==> src/rtl/scan_pkg.sv <==
// rtl/scan_pkg.sv - shared state type and sizes for the truth-table scanner
package scan_pkg;

    localparam int N_COMB = 8;
    localparam int IDX_W  = 3;
    localparam int TT_W   = 8;

    typedef enum logic [1:0] {
        IDLE   = 2'd0,
        SETTLE = 2'd1,
        DONE   = 2'd2
    } scan_state_t;

endpackage

==> src/rtl/sync_ff.sv <==
// rtl/sync_ff.sv - parameterized-depth flop chain, depth 0 is a wire
module sync_ff #(
    parameter int DEPTH = 2
) (
    input  logic clk,
    input  logic rst_n,
    input  logic d,
    output logic q
);

    generate
        if (DEPTH == 0) begin : g_pass
            logic w_unused;
            assign w_unused = clk ^ rst_n;
            assign q        = d;
        end else begin : g_chain
            logic [DEPTH-1:0] r_chain;

            always_ff @(posedge clk or negedge rst_n) begin
                if (!rst_n) begin
                    r_chain <= '0;
                end else begin
                    r_chain[0] <= d;
                    for (int i = 1; i < DEPTH; i++) begin
                        r_chain[i] <= r_chain[i-1];
                    end
                end
            end

            assign q = r_chain[DEPTH-1];
        end
    endgenerate

endmodule

==> src/rtl/truth_table_scanner.sv <==
// rtl/truth_table_scanner.sv - walks a 3-input logic module through all 8 inputs
// and assembles its truth-table code, MSB = input 000.
module truth_table_scanner
    import scan_pkg::*;
#(
    parameter int SETTLE_CYCLES = 4,
    parameter int SYNC_STAGES   = 2
) (
    input  logic            clk,
    input  logic            rst_n,
    input  logic            start,
    input  logic            abort,
    input  logic [TT_W-1:0] expected,
    output logic            in1,
    output logic            in2,
    output logic            in3,
    input  logic            dut_out,
    output logic            busy,
    output logic            done,
    output logic [TT_W-1:0] table_out,
    output logic            match
);

    localparam logic [7:0]       CNT_RELOAD = 8'(SETTLE_CYCLES - 1);
    localparam logic [IDX_W-1:0] LAST_IDX   = IDX_W'(N_COMB - 1);

    scan_state_t      r_state;
    scan_state_t      w_state_next;
    logic [IDX_W-1:0] r_idx;
    logic [7:0]       r_cnt;
    logic [TT_W-1:0]  r_shadow;
    logic [TT_W-1:0]  r_expected;
    logic [TT_W-1:0]  r_table;
    logic             r_match;

    logic             w_dut_sync;
    logic             w_accept;
    logic             w_sample;
    logic             w_last;
    logic [IDX_W-1:0] w_bit_pos;
    logic [IDX_W-1:0] w_stim;
    logic [TT_W-1:0]  w_shadow_next;

    sync_ff #(
        .DEPTH (SYNC_STAGES)
    ) u_sync (
        .clk   (clk),
        .rst_n (rst_n),
        .d     (dut_out),
        .q     (w_dut_sync)
    );

    // abort outranks both a new start and a pending sample
    assign w_accept  = (r_state == IDLE) && start && !abort;
    assign w_sample  = (r_state == SETTLE) && !abort && (r_cnt == 8'd0);
    assign w_last    = w_sample && (r_idx == LAST_IDX);
    assign w_bit_pos = LAST_IDX - r_idx;

    always_comb begin
        w_shadow_next            = r_shadow;
        w_shadow_next[w_bit_pos] = w_dut_sync;
    end

    always_ff @(posedge clk or negedge rst_n) begin
        if (!rst_n) begin
            r_state <= IDLE;
        end else begin
            r_state <= w_state_next;
        end
    end

    always_comb begin
        w_state_next = r_state;
        case (r_state)
            IDLE: begin
                if (w_accept) begin
                    w_state_next = SETTLE;
                end
            end
            SETTLE: begin
                if (abort) begin
                    w_state_next = IDLE;
                end else if (w_last) begin
                    w_state_next = DONE;
                end
            end
            DONE:    w_state_next = IDLE;
            default: w_state_next = IDLE;
        endcase
    end

    always_comb begin
        busy   = 1'b0;
        done   = 1'b0;
        w_stim = '0;
        case (r_state)
            SETTLE: begin
                busy   = 1'b1;
                w_stim = r_idx;
            end
            DONE:    done = 1'b1;
            default: ;
        endcase
    end

    assign in1 = w_stim[2];
    assign in2 = w_stim[1];
    assign in3 = w_stim[0];

    // table_out/match only move on the final sample, so an abort leaves the last result visible
    always_ff @(posedge clk or negedge rst_n) begin
        if (!rst_n) begin
            r_idx      <= '0;
            r_cnt      <= '0;
            r_shadow   <= '0;
            r_expected <= '0;
            r_table    <= '0;
            r_match    <= 1'b0;
        end else if (w_accept) begin
            r_expected <= expected;
            r_shadow   <= '0;
            r_idx      <= '0;
            r_cnt      <= CNT_RELOAD;
        end else if (r_state == SETTLE) begin
            if (abort) begin
                r_idx <= '0;
            end else if (r_cnt != 8'd0) begin
                r_cnt <= r_cnt - 8'd1;
            end else begin
                r_shadow <= w_shadow_next;
                if (r_idx != LAST_IDX) begin
                    r_idx <= r_idx + IDX_W'(1);
                    r_cnt <= CNT_RELOAD;
                end else begin
                    r_table <= w_shadow_next;
                    r_match <= (w_shadow_next == r_expected);
                end
            end
        end
    end

    assign table_out = r_table;
    assign match     = r_match;

endmodule

==> config.mk <==
export PLATFORM = ihp-sg13g2
export DESIGN_NAME = truth_table_scanner
export DESIGN_NICKNAME = d
export VERILOG_FILES = /design/src/rtl/scan_pkg.sv /design/src/rtl/sync_ff.sv /design/src/rtl/truth_table_scanner.sv
export SDC_FILE = /design/constraint.sdc
export NUM_CORES = 1
export LEC_CHECK = 0
export BUFFER_PORTS_ARGS = -buffer_cell sg13g2_buf_2
export CAP_MARGIN = 20
export CORE_MARGIN = 22
export CORE_UTILIZATION = 25
export CTS_CLUSTER_SIZE = 5
export DETAILED_ROUTE_END_ITERATION = 10
export GPL_ROUTABILITY_DRIVEN = 0
export PLACE_DENSITY_LB_ADDON = 0.08
export SETUP_SLACK_MARGIN = 0.5
export SLEW_MARGIN = 20
export SYNTH_ARGS = -nofsm -noshare
export SYNTH_HDL_FRONTEND = slang
export SYNTH_SLANG_ARGS = --single-unit
export TNS_END_PERCENT = 20
==> constraint.sdc <==
create_clock -name clk -period 2.5 [get_ports clk]
set_input_delay 0.5 -clock clk [delete_from_list [all_inputs] [get_ports clk]]
set_output_delay 0.5 -clock clk [all_outputs]
set_load 0.1 [all_outputs]
==> results of run 1 <==
## metal layers
layer	wire [µm]	track usage, %
Metal5	0	0
Metal3	3617	6.582
Metal2	4298	10.19
Metal4	96	0
## power by group through the flow
stage                     clock [mW]  combinational [mW]  sequential (mW)
after CTS                      0.298               0.199            0.937
after global placement             0               0.201            0.946
after detailed placement           0               0.198            0.947
final                          0.286               0.196            0.935
after global routing           0.320               0.219            0.941
after floorplan                    0               0.152            0.929
## cell usage after synthesis, types with 2 or more instances
cell	n
nor3_2	2
a21o_1	2
buf_2	5
nor2_2	2
mux2_1	18
inv_1	5
or2_1	2
or3_1	3
dfrbpq_1	39
nand4_1	4
buf_4	2
and2_1	6
nor3_1	9
xor2_1	6
nand3_1	6
a21oi_1	10
nor2_1	16
nor4_2	3
nor2b_1	5
nand2b_1	7
and3_1	3
nand2_1	16
nor4_1	2
nand3b_1	6
o21ai_1	25
## per-stage QoR
step | total power, mW | util [%] | hold slack (ns)
after CTS | 1.434 | 28.09 | 0.1987
final | 1.417 | 28.09 | 0.1985
after global placement | 1.146 | 27.17 | 0.1841
after global routing | 1.480 | 28.09 | 0.2035
after floorplan | 1.081 | - | 0.1836
after detailed placement | 1.146 | 27.17 | 0.1861
## cell families after synthesis
| group | Yosys count |
|---|---|
| and+or+nand+nor | 95 |
| DFF | 39 |
| AOI/OAI and AO/OA | 38 |
| muxes | 18 |
| buffers and inverters | 14 |
| xor gates and xnor gates | 7 |
## area by class of cell
type | instances | area, µm²
multi-input combinational | 158 | 1713
clock inverter | 1 | 5.443
inverter | 6 | 38.10
fill | 1018 | 10610
sequential | 39 | 1911
timing repair buffer | 41 | 344.7
clock buffer | 9 | 130.6
## path summary, 6_finish.rpt
| path | slack [ns] | depth (start not counted) | endpoint | from |
|---|---|---|---|---|
| min in group asynchronous | 0.50 | 1 | u_sync.g_chain.r_chain[0] | rst_n |
| max in group asynchronous | 1.50 | 3 | r_expected[0] | rst_n |
| min reg2reg | 0.20 | 0 | u_sync.g_chain.r_chain[1] | u_sync.g_chain.r_chain[0] |
| max | 0.96 | 6 | table_out[7] | abort |
| max reg2reg | 0.99 | 5 | table_out[7] | r_cnt[0] |
| min | 0.20 | 0 | u_sync.g_chain.r_chain[1] | u_sync.g_chain.r_chain[0] |
## critical path: stages
cell     delay (ns)
buf_2          0.08
buf_1          0.11
nor3_2         0.19
nand4_1        0.41
buf_1          0.22
mux2_1         0.15
## sequential cells by signal (all words and copies together) (netlist names)
name / count
match: 1
r_shadow: 7
table_out: 8
r_state: 2
r_expected: 8
r_idx: 3
u_sync.g_chain.r_chain: 2
r_cnt: 8
==> impl_metrics.csv, run 1 <==
group,metric,value,unit
floorplan,nWellTaps,0,
yosys,synthSimpleGateAreaFrac,24.77,%
cells_and_area,area_delta_synth_final,10.66,%
yosys,synth_largest_area_cell,"dfrbpq_1",
setup_path,required,2.62,ns
power_and_ir_drop,switching_share,21.23,%
power_and_ir_drop,pwr-share-comb,13.8,%
clock_tree,clk_transition_reported_paths,0.04,ns
yosys,syn-cell-area,0.003743,mm²
timing,max_freq,0.6491,GHz
yosys,synth_compound_area_share,9.549,%
route,dr.pass1.iters,4,
placement,hpwl,6.179,mm
power_and_ir_drop,intPower,1.116,mW
power_and_ir_drop,clockPowerShare,20.2,%
clock_tree,post-cts-setup-buffers,0,
route,vias,1636,
grt,grt_pass1_wl,12.18,mm
timing,slew_headroom,83.56,%
power_and_ir_drop,seqPwrFrac,66.0,%
run_status,status,"finished clean",
route,vias_per_cell,6.441,
yosys,netlist-cell-type-count,32,
cells_and_area,postLayoutCellArea,0.004142,mm²
route,first_iter_violations,47,
yosys,avgSynthCellArea,17.74,µm²
timing,worstMarginPinSlew,0.4122,ns
cells_and_area,antenna_cells,0,
route,ant_nets,0,
clock_tree,cts_tree,"done",
yosys,synthTopCellsByArea,"dfrbpq_1 51%, mux2_1 8.7%, o21ai_1 6.1%",
cells_and_area,nets,268,
clock_tree,cts_hold_buf,0,
timing,rsz0062_at_grt,"false",
power_and_ir_drop,p_leak,674.5,nW
flow_run,max_cap_viol_count,0,
yosys,synth_nets,224,
cells_and_area,finalNonFillerCells,254,
yosys,syn_inst,211,
placement,dp_slack,0.7113,ns
clock_tree,clockBufferDepth,2,
timing,fin_crit_sh,61.62,%
yosys,synth_seq_cells,39,
cells_and_area,drive_gt1_share,17.72,%
yosys,yosysTopAreaCellShare,51.04,%
setup_path,cp.arrival,1.66,ns
floorplan,start_util,25.38,%
setup_path,crit_type,"in2reg",
timing,hold_violations,0,
route,routed_wl,8.011,mm
floorplan,rows,32,
placement,io_buffers,26,
floorplan,coreArea,0.01475,mm²
clock_tree,cts_root_buffer,"buf_4",
timing,min_period,1.541,ns
setup_path,endpoint_kind,"flop",
cells_and_area,final_common_cell,"dfrbpq_1",
route,routedWlPerCell,31.54,µm
power_and_ir_drop,power.density,342.1,mW/mm²
cells_and_area,final_cell_mix,"39 x dfrbpq_1, 26 x buf_2, 25 x o21ai_1, 18 x mux2_1",
placement,dp.cells,244,
yosys,synth-seq-area-share,51.04,%
grt,grt_overflow,0,
clock_tree,cts_htree_levels,3,
route,post-route-drc-count,0,
placement,place_area,0.004006,mm²
power_and_ir_drop,irDropWorstVdd,2.751,mV
grt,grt_pass1_vias,1725,
timing,drv_fanout,0,
power_and_ir_drop,p_sw,300.9,µW
grt,grt_start_max_net_pins,9,
floorplan,dieArea,0.02768,mm²
floorplan,die_w,166.4,µm
timing,fin_skew,0.009390,ns
setup_path,worstSetupStartpointType,"input pin",
yosys,synthXorXnorAreaFrac,2.714,%
setup_path,crit_fanout,6,
clock_tree,clock-sinks,39,
yosys,muxShareOfSynthArea,8.725,%
yosys,synthFlopType,"dfrbpq_1",
yosys,yosysWarnings,1,
grt,grt_antenna_before_repair,0,
timing,finalMaxSlewViolations,0,
timing,setup_tns,0,ns
clock_tree,cts_buffers,9,
yosys,synth_comb_area_leader,"simple AND/OR/NAND/NOR gates",
hold_path,hold_path.class,"reg2reg",
clock_tree,clkLatencyLatePin,0.24,ns
timing,worst_slack,0.9594,ns
clock_tree,ctsResizeCount,0,
floorplan,die_y,166.4,µm
floorplan,num_io_pins,27,
grt,grtUsageTotal,4.089,%
timing,setup_viol,0,
Note: power is estimated with default switching activity, not from simulation.
==> run 2: changes to the inputs <==
==> constraint.sdc (replaced) <==
create_clock -name clk -period 1.6 [get_ports clk]
set_input_delay 0.32 -clock clk [delete_from_list [all_inputs] [get_ports clk]]
set_output_delay 0.32 -clock clk [all_outputs]
set_load 0.1 [all_outputs]
==> run 2 against run 1 <==
Net effect:
- clock skew fell by 0.0035 ns
- total power up 59%
- setup slack worse by 0.52 ns
- die area did not move
- register-to-register slack got worse by 0.55 ns
- non-clock buffer count up 30
- count of clock-buffer cells in the layout stayed put
- via count increased by 6.2%
- final cell count rose by 12%
- sequential share of layout area down 4.3 points
- flip-flop and latch count did not move
- sequential power is 56% higher
- highest routed layer unchanged
==> impl_metrics.csv, run 2 (synthesis results as in run 1) <==
group,metric,value,unit
clock_tree,clock-sinks,39,
hold_path,hold_path.class,"in2reg",
grt,grt_pass1_vias,1895,
setup_path,crit_family,"simple AND/OR/NAND/NOR gates",
route,vias_per_cell,6.116,
setup_path,cp_slowest_stage_delay,0.19,ns
setup_path,cp_cell_sequence,"nand2b_2 -> inv_4 -> nand3b_1 -> buf_8 -> nor4_2 -> mux2_1 -> and2_1",
floorplan,num_io_pins,27,
floorplan,nWellTaps,0,
flow_run,max_cap_viol_count,0,
clock_tree,cts_buffers,9,
route,vias,1737,
setup_path,crit_type,"reg2reg",
power_and_ir_drop,power.density,491.5,mW/mm²
route,ant_nets,0,
clock_tree,cts_hold_buf,0,
floorplan,start_util,25.38,%
setup_path,crit_slowest_cell,"dfrbpq_2",
setup_path,worstSetupStartpointType,"flop",
floorplan,rows,32,
clock_tree,cts_tree,"done",
timing,worstMarginPinSlew,0.2370,ns
setup_path,endpoint_kind,"flop",
power_and_ir_drop,irDropWorstVdd,4.162,mV
clock_tree,clockBufferDepth,2,
cells_and_area,final_common_cell,"dfrbpq_1",
clock_tree,cts_htree_levels,3,
setup_path,crit_fanout,6,
cells_and_area,drive_gt1_share,27.46,%
route,dr.pass1.iters,4,
placement,hpwl,6.251,mm
floorplan,die_y,166.4,µm
timing,hold_violations,0,
timing,worst_slack,0.4440,ns
floorplan,dieArea,0.02768,mm²
cells_and_area,fillers,1004,
cells_and_area,final_cell_mix,"34 x dfrbpq_1, 31 x buf_1, 30 x buf_2, 25 x o21ai_1, 18 x mux2_1",
setup_path,cp.arrival,1.28,ns
clock_tree,clk_transition_reported_paths,0.05,ns
route,routedWlPerCell,28.59,µm
timing,setup_viol,0,
floorplan,die_w,166.4,µm
cells_and_area,nets,298,
grt,grt_overflow,0,
timing,drv_fanout,0,
timing,fin_crit_sh,72.25,%
placement,dp_slack,0.1692,ns
grt,grt_start_max_net_pins,9,
route,routed_wl,8.119,mm
timing,setup_tns,0,ns
route,post-route-drc-count,0,
timing,rsz0062_at_grt,"true",
timing,timing.hold.ws,0.1765,ns
grt,grt_antenna_before_repair,0,
placement,io_buffers,26,
grt,grtUsageTotal,4.188,%
timing,finalMaxSlewViolations,0,
grt,grt_pass1_wl,12.73,mm
route,first_iter_violations,48,
cells_and_area,antenna_cells,0,
cells_and_area,area_delta_synth_final,22.49,%
clock_tree,cts_root_buffer,"buf_4",
timing,slew_headroom,90.55,%
setup_path,cp_num_buf_inv,2,
timing,max_freq,0.8650,GHz
timing,fin_skew,0.005906,ns
clock_tree,clkLatencyLatePin,0.23,ns
timing,min_period,1.156,ns
cells_and_area,utilization,31.09,%
run_status,status,"finished clean",
setup_path,required,1.72,ns
floorplan,coreArea,0.01475,mm²
power_and_ir_drop,p_leak,653.5,nW
-- run 2: final timing paths --
kind	start	to	slack, ns	cells after the start
worst max-delay path	r_state[1]	r_shadow[3]	0.44	7
worst min-delay path	dut_out	u_sync.g_chain.r_chain[0]	0.18	1
worst max register to register	r_state[1]	r_shadow[3]	0.44	7
worst min register to register	u_sync.g_chain.r_chain[0]	u_sync.g_chain.r_chain[1]	0.20	0
max in group asynchronous	rst_n	table_out[6]	0.88	3
min in group asynchronous	rst_n	table_out[0]	0.34	1
-- run 2: report_power, final --
part           switching [mW]  internal, mW
sequential             0.0514          1.41
combinational           0.195         0.162
clock                   0.225         0.208
-- run 2: per-stage QoR --
step / instance area (µm²) / std cells / total power [mW]
finish: 4585 / 284 / 2.253
global route: 4585 / 284 / 2.359
CTS: 4458 / 276 / 2.273
detailed placement: 4053 / 249 / 1.790
global placement: 4053 / 249 / 1.797
floorplan: 3747 / 211 / 1.689
-- run 2: area by class of cell --
type / count / area, µm² / share of cell area [%]
flip-flops and latches: 39 / 1920 / 41.87
multi-input cells: 158 / 1773 / 38.66
repair buffers: 71 / 714.9 / 15.59
clock buffers: 9 / 130.6 / 2.849
inverters: 6 / 41.73 / 0.9102
clock inverters: 1 / 5.443 / 0.1187
-- run 2: layer usage --
metal | wire length (µm) | up-vias | global-route usage (%)
Metal2 | 4319 | 806 | 10.37
Metal4 | 76 | 0 | 0
Metal3 | 3723 | 12 | 6.792
Metal5 | 0 | - | 0
Metal1 | - | 919 | -
-- run 2: worst register-to-register path: stages, from the launching register on --
cell      delay (ns)
dfrbpq_2        0.19
nand2b_2        0.17
inv_4           0.05
nand3b_1        0.11
buf_8           0.12
nor4_2          0.14
mux2_1          0.19
and2_1          0.07
-- run 2: what timing repair did --
action	in CTS	in global routing
resized for setup	28	11
pin swaps	7	8
setup endpoints to repair	40	40
setup buffers	17	8
